### src/rtl/dmem_arbiter_if.sv
// dmem_arbiter_if: bundles the two requester ports, the memory port and the
// busy flag of the data-memory arbiter.
//   m0_* : core LSU requester (req, we, addr, wdata, gnt, rvalid, rdata)
//   m1_* : program loader requester (same set plus m1_lock)
//   mem_*: single-port memory (we, addr, wd out of the arbiter; rd back in)
//   busy : one or more reads in flight
// Modports:
//   slave  : arbiter view
//   master : environment view (requesters and memory model)
interface dmem_arbiter_if #(
    parameter int unsigned AW = 32,
    parameter int unsigned DW = 32
);
    logic          m0_req;
    logic          m0_we;
    logic [AW-1:0] m0_addr;
    logic [DW-1:0] m0_wdata;
    logic          m0_gnt;
    logic          m0_rvalid;
    logic [DW-1:0] m0_rdata;

    logic          m1_req;
    logic          m1_we;
    logic [AW-1:0] m1_addr;
    logic [DW-1:0] m1_wdata;
    logic          m1_lock;
    logic          m1_gnt;
    logic          m1_rvalid;
    logic [DW-1:0] m1_rdata;

    logic          mem_we;
    logic [AW-1:0] mem_addr;
    logic [DW-1:0] mem_wd;
    logic [DW-1:0] mem_rd;

    logic          busy;

    modport slave (
        input  m0_req, m0_we, m0_addr, m0_wdata,
        input  m1_req, m1_we, m1_addr, m1_wdata, m1_lock,
        input  mem_rd,
        output m0_gnt, m0_rvalid, m0_rdata,
        output m1_gnt, m1_rvalid, m1_rdata,
        output mem_we, mem_addr, mem_wd,
        output busy
    );

    modport master (
        output m0_req, m0_we, m0_addr, m0_wdata,
        output m1_req, m1_we, m1_addr, m1_wdata, m1_lock,
        output mem_rd,
        input  m0_gnt, m0_rvalid, m0_rdata,
        input  m1_gnt, m1_rvalid, m1_rdata,
        input  mem_we, mem_addr, mem_wd,
        input  busy
    );
endinterface

### src/rtl/dmem_arbiter.sv
// dmem_arbiter: two-requester arbiter in front of a single-port data memory.
// Grants are combinational (round-robin on ties); the loader (m1) can take an
// exclusive lock that keeps the core LSU (m0) off the memory. Read responses
// are routed back through an RD_LAT-deep {valid, id} pipeline.
// Ports:
//   clk  : clock, all state on posedge
//   rstn : synchronous active-low reset; forces every output to 0 while low
//   bus  : dmem_arbiter_if.slave (requester handshakes, memory port, busy)
// Parameters: AW address width, DW data width, RD_LAT read latency (1..4).
module dmem_arbiter #(
    parameter int unsigned AW     = 32,
    parameter int unsigned DW     = 32,
    parameter int unsigned RD_LAT = 1
) (
    input logic           clk,
    input logic           rstn,
    dmem_arbiter_if.slave bus
);

    typedef enum logic {OPEN, LOCKED} lock_state_e;
    typedef enum logic {OWN_M0, OWN_M1} owner_e;

    lock_state_e       lock_q, lock_d;
    owner_e            last_q, last_d;
    logic [RD_LAT-1:0] vld_q, vld_d;
    logic [RD_LAT-1:0] id_q, id_d;

    logic          m1_rd_inflight;
    logic          unlock_ok;
    logic          m0_allowed;
    logic          gnt0, gnt1;
    logic          we;
    logic [AW-1:0] addr;
    logic [DW-1:0] wd;
    logic          rsp_vld, rsp_id;

    // Any pending m1 read, including one returning this cycle, holds the lock.
    assign m1_rd_inflight = |(vld_q & id_q);
    assign unlock_ok      = !bus.m1_lock && !m1_rd_inflight;

    always_ff @(posedge clk) begin
        if (!rstn) begin
            lock_q <= OPEN;
            last_q <= OWN_M1;
            vld_q  <= '0;
            id_q   <= '0;
        end else begin
            lock_q <= lock_d;
            last_q <= last_d;
            vld_q  <= vld_d;
            id_q   <= id_d;
        end
    end

    always_comb begin
        lock_d     = lock_q;
        last_d     = last_q;
        gnt0       = 1'b0;
        gnt1       = 1'b0;
        we         = 1'b0;
        addr       = '0;
        wd         = '0;
        vld_d      = '0;
        id_d       = '0;
        // The unlock condition is evaluated combinationally so m0 can be
        // granted in the very cycle the lock is released.
        m0_allowed = (lock_q == OPEN) || unlock_ok;

        if (rstn) begin
            if (bus.m0_req && m0_allowed && (!bus.m1_req || last_q == OWN_M1)) begin
                gnt0 = 1'b1;
            end else if (bus.m1_req) begin
                gnt1 = 1'b1;
            end
        end

        if (gnt0) begin
            we     = bus.m0_we;
            addr   = bus.m0_addr;
            wd     = bus.m0_wdata;
            last_d = OWN_M0;
        end else if (gnt1) begin
            we     = bus.m1_we;
            addr   = bus.m1_addr;
            wd     = bus.m1_wdata;
            last_d = OWN_M1;
        end

        case (lock_q)
            OPEN:    if (gnt1 && bus.m1_lock) lock_d = LOCKED;
            LOCKED:  if (unlock_ok)           lock_d = OPEN;
            default: lock_d = OPEN;
        endcase

        vld_d[0] = (gnt0 || gnt1) && !we;
        id_d[0]  = gnt1;
        for (int unsigned i = 1; i < RD_LAT; i++) begin
            vld_d[i] = vld_q[i-1];
            id_d[i]  = id_q[i-1];
        end
    end

    assign rsp_vld = rstn && vld_q[RD_LAT-1];
    assign rsp_id  = id_q[RD_LAT-1];

    assign bus.m0_gnt    = gnt0;
    assign bus.m1_gnt    = gnt1;
    assign bus.mem_we    = we;
    assign bus.mem_addr  = addr;
    assign bus.mem_wd    = wd;
    assign bus.m0_rvalid = rsp_vld && !rsp_id;
    assign bus.m1_rvalid = rsp_vld && rsp_id;
    assign bus.m0_rdata  = (rsp_vld && !rsp_id) ? bus.mem_rd : '0;
    assign bus.m1_rdata  = (rsp_vld && rsp_id) ? bus.mem_rd : '0;
    assign bus.busy      = rstn && (|vld_q);

endmodule

### src/flat_wrapper.sv
// flat-port wrapper written by rule: the top's interface ports become plain ports
module dmem_arbiter_flat 
#(
    parameter int unsigned AW     = 32,
    parameter int unsigned DW     = 32,
    parameter int unsigned RD_LAT = 1
)
  (clk, rstn, bus_m0_req, bus_m0_we, bus_m0_addr, bus_m0_wdata, bus_m1_req, bus_m1_we, bus_m1_addr, bus_m1_wdata, bus_m1_lock, bus_mem_rd, bus_m0_gnt, bus_m0_rvalid, bus_m0_rdata, bus_m1_gnt, bus_m1_rvalid, bus_m1_rdata, bus_mem_we, bus_mem_addr, bus_mem_wd, bus_busy);
  dmem_arbiter_if #(.AW(AW), .DW(DW)) bus_i ();
  input logic clk;
  input logic rstn;
  input wire logic [$bits(bus_i.m0_req)-1:0] bus_m0_req;
  input wire logic [$bits(bus_i.m0_we)-1:0] bus_m0_we;
  input wire logic [$bits(bus_i.m0_addr)-1:0] bus_m0_addr;
  input wire logic [$bits(bus_i.m0_wdata)-1:0] bus_m0_wdata;
  input wire logic [$bits(bus_i.m1_req)-1:0] bus_m1_req;
  input wire logic [$bits(bus_i.m1_we)-1:0] bus_m1_we;
  input wire logic [$bits(bus_i.m1_addr)-1:0] bus_m1_addr;
  input wire logic [$bits(bus_i.m1_wdata)-1:0] bus_m1_wdata;
  input wire logic [$bits(bus_i.m1_lock)-1:0] bus_m1_lock;
  input wire logic [$bits(bus_i.mem_rd)-1:0] bus_mem_rd;
  output wire logic [$bits(bus_i.m0_gnt)-1:0] bus_m0_gnt;
  output wire logic [$bits(bus_i.m0_rvalid)-1:0] bus_m0_rvalid;
  output wire logic [$bits(bus_i.m0_rdata)-1:0] bus_m0_rdata;
  output wire logic [$bits(bus_i.m1_gnt)-1:0] bus_m1_gnt;
  output wire logic [$bits(bus_i.m1_rvalid)-1:0] bus_m1_rvalid;
  output wire logic [$bits(bus_i.m1_rdata)-1:0] bus_m1_rdata;
  output wire logic [$bits(bus_i.mem_we)-1:0] bus_mem_we;
  output wire logic [$bits(bus_i.mem_addr)-1:0] bus_mem_addr;
  output wire logic [$bits(bus_i.mem_wd)-1:0] bus_mem_wd;
  output wire logic [$bits(bus_i.busy)-1:0] bus_busy;
  assign bus_i.m0_req = bus_m0_req;
  assign bus_i.m0_we = bus_m0_we;
  assign bus_i.m0_addr = bus_m0_addr;
  assign bus_i.m0_wdata = bus_m0_wdata;
  assign bus_i.m1_req = bus_m1_req;
  assign bus_i.m1_we = bus_m1_we;
  assign bus_i.m1_addr = bus_m1_addr;
  assign bus_i.m1_wdata = bus_m1_wdata;
  assign bus_i.m1_lock = bus_m1_lock;
  assign bus_i.mem_rd = bus_mem_rd;
  assign bus_m0_gnt = bus_i.m0_gnt;
  assign bus_m0_rvalid = bus_i.m0_rvalid;
  assign bus_m0_rdata = bus_i.m0_rdata;
  assign bus_m1_gnt = bus_i.m1_gnt;
  assign bus_m1_rvalid = bus_i.m1_rvalid;
  assign bus_m1_rdata = bus_i.m1_rdata;
  assign bus_mem_we = bus_i.mem_we;
  assign bus_mem_addr = bus_i.mem_addr;
  assign bus_mem_wd = bus_i.mem_wd;
  assign bus_busy = bus_i.busy;
  dmem_arbiter #(.AW(AW), .DW(DW), .RD_LAT(RD_LAT)) u_core (.clk(clk), .rstn(rstn), .bus(bus_i));
endmodule
### config.mk
export PLATFORM = asap7
export DESIGN_NAME = dmem_arbiter_flat
export DESIGN_NICKNAME = d
export VERILOG_FILES = /design/src/rtl/dmem_arbiter_if.sv /design/src/rtl/dmem_arbiter.sv /design/src/flat_wrapper.sv
export SDC_FILE = /design/constraint.sdc
export NUM_CORES = 1
export LEC_CHECK = 0
export ABC_AREA = 1
export BUFFER_PORTS_ARGS = -buffer_cell BUFx4_ASAP7_75t_R
export CAP_MARGIN = 20
export CELL_PAD_IN_SITES_DETAIL_PLACEMENT = 0
export CELL_PAD_IN_SITES_GLOBAL_PLACEMENT = 1
export CORE_MARGIN = 0.5
export CORE_UTILIZATION = 21
export CORNER = WC
export CTS_CLUSTER_SIZE = 14
export DETAILED_ROUTE_END_ITERATION = 8
export PLACE_DENSITY = 0.88
export SLEW_MARGIN = 20
export SYNTH_ARGS = -nofsm -noshare
export SYNTH_HDL_FRONTEND = slang
export SYNTH_SLANG_ARGS = --single-unit
### constraint.sdc
# times in ps, capacitances in fF
create_clock -name clk -period 285 [get_ports clk]
set_input_delay 14.25 -clock clk [delete_from_list [all_inputs] [get_ports clk]]
set_output_delay 14.25 -clock clk [all_outputs]
set_load 3 [all_outputs]
==> results of run 1 <==
report_power, final:
group	switching, mW	internal, mW
Sequential	0.000789	0.0141
Clock	0.00616	0.0173
Combinational	0.0868	0.118
Total	0.0937	0.149
metal layers:
metal	GRT usage (%)	wire, um	up-vias
M1	-	-	1678
M2	17.29	434	2056
M3	18.03	627	384
M4	5.600	216	135
M5	2.549	79	0
M6	0	0	0
M7	0	0	-
Yosys cell counts, drive strengths merged:
master / n
AND2: 1
AND3: 65
AO21: 1
AOI21: 4
AOI211: 1
BUF: 27
DFFHQN: 4
INV: 75
NAND2: 67
NOR2: 5
NOR3: 2
OAI21: 69
OR2: 1
stage by stage:
stage | utilization, % | cell area, um2 | hold WS, ps | TNS (ps)
floorplan | - | 32.40 | 27.58 | -3369
global placement | 43.59 | 65.49 | 102.1 | -6353
detailed placement | 43.59 | 65.49 | 104.6 | -6799
CTS | 50.44 | 75.79 | 33.55 | -15818
global route | 50.63 | 76.06 | 35.43 | -17618
finish | 50.63 | 76.06 | 32.38 | -16188
area by class of cell:
class	count	area (um2)
tap	90	2.624
timing repair buffer	358	44.35
fill	710	74.18
sequential	4	1.181
multi-input combinational	216	24.00
clock buffer	4	0.3791
timing repair inverter	1	0.08748
inverter	75	3.441
path summary, 6_finish.rpt:
path,startpoint,cells after the start,to
worst min register to register,u_core.lock_q$_SDFF_PN0_,4,u_core.id_q$_SDFF_PN0_
worst max register to register,u_core.last_q$_SDFFE_PN1P_,8,u_core.vld_q$_SDFF_PN0_
worst min-delay path,bus_m1_lock,4,u_core.lock_q$_SDFF_PN0_
worst max-delay path,u_core.last_q$_SDFFE_PN1P_,8,bus_mem_addr[11]
registers in the layout, summed over array words and instances (netlist names):
signal	flops
u_core.lock_q	1
u_core.last_q	1
u_core.vld_q	1
u_core.id_q	1
worst max-delay path: stages, from the launching register on:
cell and delay (ps):
DFFHQNx1 83, BUFx3 38, AOI21x1 25, OAI21x1 30
NOR2x2 42, INVx4 32, BUFx6f 39, OAI21x1 24
BUFx6f 31
repair_timing:
action | in CTS | in global routing
setup buffers | 9 | 4
hold endpoints to repair | 0 | 0
resized for setup | 326 | 12
setup endpoints to repair | 136 | 137
pin swaps | 54 | 6
gates cloned | 9 | 0
kinds of logic (layout without fill, tap and decap cells):
| kind of cell | Yosys count | in the layout | synth area share (%) |
|---|---|---|---|
| compound gates | 75 | 75 | 27.09 |
| buf+inv | 102 | 438 | 23.40 |
| simple gates | 141 | 141 | 45.90 |
| flops | 4 | 4 | 3.600 |
==> impl_metrics.yaml, run 1 <==
floorplan:
  chipHeight_um: 13.42
  fp.coreArea_um2: 150.2
  core.rowCount: 45
  die_w_um: 13.42
  ios: 301
  fp.dieArea_um2: 180.1
  initial_utilization_pct: 21.56
yosys:
  synth_fp_nets: 489
  syn_inst: 322
  ys_types: 20
  ys_ff_latch: 4
  syn-cell-area_um2: 32.40
  yosysTopAreaCellShare_pct: 24.84
  synth-seq-area-share_pct: 3.600
  ys_warn_count: 1
  synthTopCellsByArea: "OAI21x1 (25%), AND3x1 (18%), NAND2x2 (18%)"
  synth.avg_cell_area_um2: 0.1006
  yosysTopAreaCell: "OAI21x1"
route:
  vias: 4253
  wire_per_inst_um: 1.816
  firstDrtPassIters: 4
  drc: 0
  vias_per_cell: 5.686
  routed_wirelength_um: 1358
  first_iter_violations: 51
  antenna_left: 0
timing:
  slew_violations: 0
  max_freq_mhz: 2343
  setup_violations: 136
  rsz0062_at_grt: "yes"
  fin_crit_ps: 426.7
  clock_skew_ps: 2.919
  fin_ws_ps: -141.7
  max_slew_margin_pct: 58.14
  hold_viol: 0
  period_share_pct: 149.7
  worst_pin_slew_ps: 134.0
clocking:
  numClockSinks: 4
  clk_latency_ps: 65
  cts_buffer_depth: 2
  cts_buffers: 3
  cts_hold_buf: 0
  cts-root-buf: "BUFx4"
  path_clk_slew_ps: 18
  cts_tree: "done"
  htreeDepth: 1
power:
  vdd_drop_max_mv: 1.147
  power_density_nw_per_um2: 3217
  finalPower_uw: 244.7
  power_leakage_nw: 1589
place:
  routabilityCongestion: 0.5813
  portBuffers: 300
  dp.cells: 725
  place_ws_ps: -77.61
  dpl.hpwl_um: 1074
worst_hold_path:
  hold_path.class: "primary input to flip-flop"
job:
  max_cap_violations: 0
setup_path:
  r2r_slack_ps: -51
  required_ps: 271
  crit_path_start_kind: "flip-flop"
  arrival_ps: 412
  crit_fanout: 6
  path_class: "flip-flop to output pin"
  end_kind: "output pin"
global_routing:
  overflow: 0
  grt_first_pass_wirelength_um: 2115
  grt_usage_pct: 8.932
  grt_max_degree: 36
  grt_pass1_vias: 4456
cells_and_area:
  antenna_cells: 0
  synthToLayoutAreaGrowth_pct: 134.8
  nets: 826
  final_common_cell: "BUFx4"
  final_cell_mix: "BUFx4 (170), BUFx6f (151), INVx1 (70)"
  stdcell_count: 748
  layout-drive-gt1-share_pct: 63.22
status:
  violations: "negative setup slack"
  status: "complete, but fails checks"
Power figures use the tool's default switching activity.
==> inputs of run 2 (changes only) <==
CTS_BUF_LIST = BUFx4_ASAP7_75t_R BUFx8_ASAP7_75t_R BUFx16f_ASAP7_75t_R   (was default)
==> run 2 against run 1 <==
  * The flow still finishes with violations (negative setup slack)
  * Count of clock-buffer cells in the layout is the same
  * Worst hold slack gained 0.99 ps
  * Critical path type unchanged
  * Non-clock buffer count shrank 1
  * Combinational power is essentially flat
  * Critical endpoint is now bus_mem_we
  * Core utilization is the same
  * Maximum frequency shrank 0.48%
  * Global-route usage is essentially flat
  * Flip-flop and latch count is the same
  * First-iteration DRC count grew 16%
==> impl_metrics.yaml, run 2 (same netlist as run 1, synthesis figures left out) <==
status:
  status: "complete, but fails checks"
  violations: "negative setup slack"
place:
  placed_cell_area_um2: 65.49
  routabilityCongestion: 0.5813
  portBuffers: 300
  dpl.hpwl_um: 1074
clocking:
  numClockSinks: 4
  cts_buffer_depth: 2
  clk_latency_ps: 65
  path_clk_slew_ps: 17
  cts_tree: "done"
  cts_hold_buf: 0
  cts-root-buf: "BUFx4"
  htreeDepth: 1
  cts_buffers: 3
cells_and_area:
  nets: 825
  final_cell_mix: "BUFx4 (171), BUFx6f (149), INVx1 (70)"
  final_common_cell: "BUFx4"
  postLayoutCoreUtil_pct: 50.63
  final_area_um2: 76.06
  antenna_cells: 0
  fillers: 707
  synthToLayoutAreaGrowth_pct: 134.8
  layout-drive-gt1-share_pct: 63.17
setup_path:
  crit_fanout: 4
  arrival_ps: 415
  end_kind: "output pin"
  r2r_slack_ps: -54
  path_class: "flip-flop to output pin"
  crit_path_start_kind: "flip-flop"
  required_ps: 271
timing:
  max_freq_mhz: 2332
  setup_violations: 137
  hold_viol: 0
  slew_violations: 0
  period_share_pct: 150.5
  clock_skew_ps: 2.764
  fin_crit_ps: 428.8
  fin_ws_ps: -143.8
  max_slew_margin_pct: 58.83
  fin_hold_ws_ps: 33.37
  rsz0062_at_grt: "yes"
  worst_pin_slew_ps: 131.8
floorplan:
  initial_utilization_pct: 21.56
  die_w_um: 13.42
  fp.coreArea_um2: 150.2
  core.rowCount: 45
  chipHeight_um: 13.42
  fp.dieArea_um2: 180.1
  ios: 301
route:
  routed_wirelength_um: 1359
  vias_per_cell: 5.680
  antenna_left: 0
  drc: 0
  vias: 4243
  first_iter_violations: 59
  firstDrtPassIters: 4
  wire_per_inst_um: 1.819
power:
  power.clock.fraction_pct: 10.4
  p_comb_share_pct: 83.6
  p_sw_uw: 93.63
  p_int_uw: 151.5
  p_sw_share_pct: 37.95
  power_leakage_nw: 1590
  p_seq_share_pct: 6.0
  vdd_drop_max_mv: 1.218
  power_density_nw_per_um2: 3244
global_routing:
  grt_pass1_vias: 4459
  overflow: 0
  grt_usage_pct: 8.968
  grt_first_pass_wirelength_um: 2122
  grt_max_degree: 36
worst_hold_path:
  hold_path.class: "primary input to flip-flop"
job:
  max_cap_violations: 0
## run 2: cell count changes in the layout (fill, tap and decap cells not counted)
cell / delta
BUFx12f: +1
BUFx2: -1
BUFx4: +1
BUFx6f: -2
## run 2: routing by layer
metal / wire (um) / GRT usage (%) / vias to the layer above
M7: 0 / 0 / -
M6: 0 / 0 / 0
M5: 80 / 2.618 / 0
M4: 220 / 5.600 / 136
M3: 629 / 18.14 / 388
M2: 429 / 17.29 / 2043
M1: - / - / 1676
## run 2: area by class of cell
| type | count | area, um2 | area share (%) |
|---|---|---|---|
| clock buffer | 4 | 0.4082 | 0.5367 |
| sequential | 4 | 1.181 | 1.553 |
| tap | 90 | 2.624 | 3.450 |
| timing repair inverter | 1 | 0.08748 | 0.1150 |
| inverter | 75 | 3.441 | 4.524 |
| timing repair buffer | 357 | 44.32 | 58.27 |
| multi-input combinational | 216 | 24.00 | 31.55 |
## run 2: path summary, 6_finish.rpt
check / cells after the start / to / start
worst max-delay path: 8 / bus_mem_we / u_core.id_q$_SDFF_PN0_
worst min-delay path: 4 / u_core.lock_q$_SDFF_PN0_ / bus_m1_lock
worst max register to register: 8 / u_core.vld_q$_SDFF_PN0_ / u_core.id_q$_SDFF_PN0_
worst min register to register: 4 / u_core.id_q$_SDFF_PN0_ / u_core.lock_q$_SDFF_PN0_
## run 2: power by group through the flow
| stage | clock network (mW) | registers [mW] | logic [mW] |
|---|---|---|---|
| 6_report | 0.0256 | 0.0149 | 0.206 |
| 5_1_grt | 0.0266 | 0.0150 | 0.213 |
| 4_1_cts | 0.0257 | 0.0148 | 0.206 |
| 3_5_place_dp | 0 | 0.0151 | 0.174 |
| 3_3_place_gp | 0 | 0.0151 | 0.173 |
| 2_1_floorplan | 0 | 0.0151 | 0.0813 |
## run 2: through the flow
stage	cells	TNS, ps	total power, mW	setup slack (ps)
after floorplan	322	-3369	0.09643	-54.61
after global placement	725	-6353	0.1878	-74.08
after detailed placement	725	-6799	0.1891	-77.61
after CTS	747	-15772	0.2461	-138.4
after global routing	747	-17844	0.2548	-158.0
final	747	-16162	0.2467	-143.8
## run 2: worst max-delay path: stages, from the launching register on
cell	delay (ps)
DFFHQNx2	111
INVx2	21
AOI21x1	20
OAI21x1	30
BUFx2	36
BUFx2	30
NOR3x1	21
OR2x2	38
BUFx4	43
## run 2: what timing repair did
action | 4_1_cts | 5_1_grt
gates cloned | 9 | 0
gates resized for setup | 322 | 15
endpoints found under the setup margin | 136 | 137
setup buffers | 9 | 3
pin swaps | 54 | 6
==> inputs of run 3 (changes only) <==
TNS_END_PERCENT = 10   (was default)
==> run 3 against run 2 <==
  * The flow still finishes with violations (negative setup slack)
  * Global-route usage shrank 0.53 points
  * Non-clock buffer count shrank 2
  * Largest cell class unchanged
  * Largest power group unchanged
  * Cell count shrank 0.27%
==> impl_metrics.yaml, run 3 (same netlist as run 1, synthesis figures left out) <==
setup_path:
  crit_path_start_kind: "flip-flop"
  crit_fanout: 8
  path_class: "flip-flop to output pin"
  required_ps: 271
  end_kind: "output pin"
  arrival_ps: 404
clocking:
  cts_buffer_depth: 2
  path_clk_slew_ps: 17
  cts-root-buf: "BUFx4"
  htreeDepth: 1
  cts_tree: "done"
  numClockSinks: 4
  cts_buffers: 3
  clk_latency_ps: 64
route:
  antenna_left: 0
  vias: 4253
  firstDrtPassIters: 3
  first_iter_violations: 46
  wl_m4_um: 234
  routed-wl-m3_um: 594
  wl_m2_um: 432
  routed_wirelength_um: 1330
  wire_per_inst_um: 1.785
  vias_per_cell: 5.709
  drc: 0
cells_and_area:
  synthToLayoutAreaGrowth_pct: 128.8
  fillers: 684
  layout-drive-gt1-share_pct: 64.12
  final_common_cell: "BUFx4"
  nets: 823
  antenna_cells: 0
  final_cell_mix: "BUFx4 (213), BUFx6f (96), INVx1 (71)"
  stdcell_count: 745
global_routing:
  grt_max_degree: 36
  grt_pass1_vias: 4305
  grt_usage_pct: 8.436
  grt_first_pass_wirelength_um: 2010
  overflow: 0
power:
  power_density_nw_per_um2: 3254
  p_int_uw: 147.0
  power_leakage_nw: 1489
  p_seq_share_pct: 6.1
  p_sw_uw: 92.66
  power.clock.fraction_pct: 10.5
  p_comb_share_pct: 83.3
  p_sw_share_pct: 38.42
  vdd_drop_max_mv: 0.8852
floorplan:
  die_w_um: 13.42
  fp.coreArea_um2: 150.2
  ios: 301
  chipHeight_um: 13.42
  fp.dieArea_um2: 180.1
  initial_utilization_pct: 21.56
  core.rowCount: 45
place:
  routabilityCongestion: 0.5772
  dpl.hpwl_um: 1090
  dp.cells: 728
  portBuffers: 300
timing:
  max_freq_mhz: 2390
  setup_violations: 136
  worst_pin_slew_ps: 188.7
  fin_crit_ps: 418.4
  finalSetupTns_ps: -14107
  max_slew_margin_pct: 41.04
  slew_violations: 0
  hold_viol: 0
  period_share_pct: 146.8
  fin_ws_ps: -133.4
  clock_skew_ps: 1.974
  rsz0062_at_grt: "yes"
status:
  violations: "negative setup slack"
  status: "complete, but fails checks"
job:
  max_cap_violations: 0
worst_hold_path:
  hold_path.class: "primary input to flip-flop"
run 3: changes by cell type in the layout (fill, tap and decap cells not counted), moves of 4 or more:
cell     change
BUFx2        +6
BUFx4       +42
BUFx4f       +4
BUFx6f      -53
NAND2x1     -10
NAND2x2     +10
run 3: per-layer routing:
metal / up-vias / track usage [%] / part of all wire [%]
M1: 1672 / - / -
M2: 2050 / 17.42 / 32
M3: 411 / 16.14 / 45
M4: 120 / 5.178 / 18
M5: 0 / 2.479 / 5.1
M6: 0 / 0 / 0
M7: - / 0 / 0
run 3: power by group through the flow:
stage	clock, mW	sequential [mW]	combinational, mW
floorplan	0	0.0151	0.0813
global placement	0	0.0150	0.172
detailed placement	0	0.0151	0.173
CTS	0.0257	0.0148	0.187
global route	0.0269	0.0148	0.208
finish	0.0254	0.0148	0.201
run 3: what timing repair did:
action | 4_1_cts | 5_1_grt
setup buffers | 5 | 2
gates cloned | 5 | 1
setup endpoints to repair | 136 | 136
pin swaps | 5 | 63
resized for setup | 84 | 158
hold buffers | 0 | 0
run 3: worst paths after layout:
path,end,start,cells after the start,slack (ps)
min,u_core.vld_q$_SDFF_PN0_,bus_m0_we,5,36
min reg2reg,u_core.last_q$_SDFFE_PN1P_,u_core.last_q$_SDFFE_PN1P_,4,153
max,bus_mem_wd[31],u_core.last_q$_SDFFE_PN1P_,9,-133
max reg2reg,u_core.vld_q$_SDFF_PN0_,u_core.last_q$_SDFFE_PN1P_,7,-26
run 3: worst max-delay path, stage by stage, from the launching register on:
cell and delay, ps:
DFFHQNx1 81, INVx1 22, OAI21x1 18, AOI21x1 31, NOR2x2 37, BUFx12f 40, BUFx12f 34, NAND2x2 22
OAI21x1 21, BUFx6f 30
run 3: layout make-up:
cell class / count / area [um2] / area share (%)
well taps: 90 / 2.624 / 3.541
clock buffers: 4 / 0.4082 / 0.5507
flip-flops and latches: 4 / 1.181 / 1.593
multi-input cells: 216 / 24.35 / 32.85
repair inverters: 1 / 0.08748 / 0.1180
inverters: 75 / 3.426 / 4.622
repair buffers: 355 / 42.05 / 56.73
run 3: stage by stage:
stage / util (%) / setup WS (ps) / area [um2] / hold slack (ps) / total power, mW
4_1_cts: 46.27 / -138.6 / 69.52 / 36.25 / 0.2278
6_report: 49.34 / -133.4 / 74.12 / 35.76 / 0.2412
3_5_place_dp: 43.59 / -76.93 / 65.49 / 104.4 / 0.1886
2_1_floorplan: - / -54.61 / 32.40 / 27.58 / 0.09643
5_1_grt: 49.34 / -148.9 / 74.12 / 38.35 / 0.2494
3_3_place_gp: 43.59 / -74.27 / 65.49 / 102.9 / 0.1874
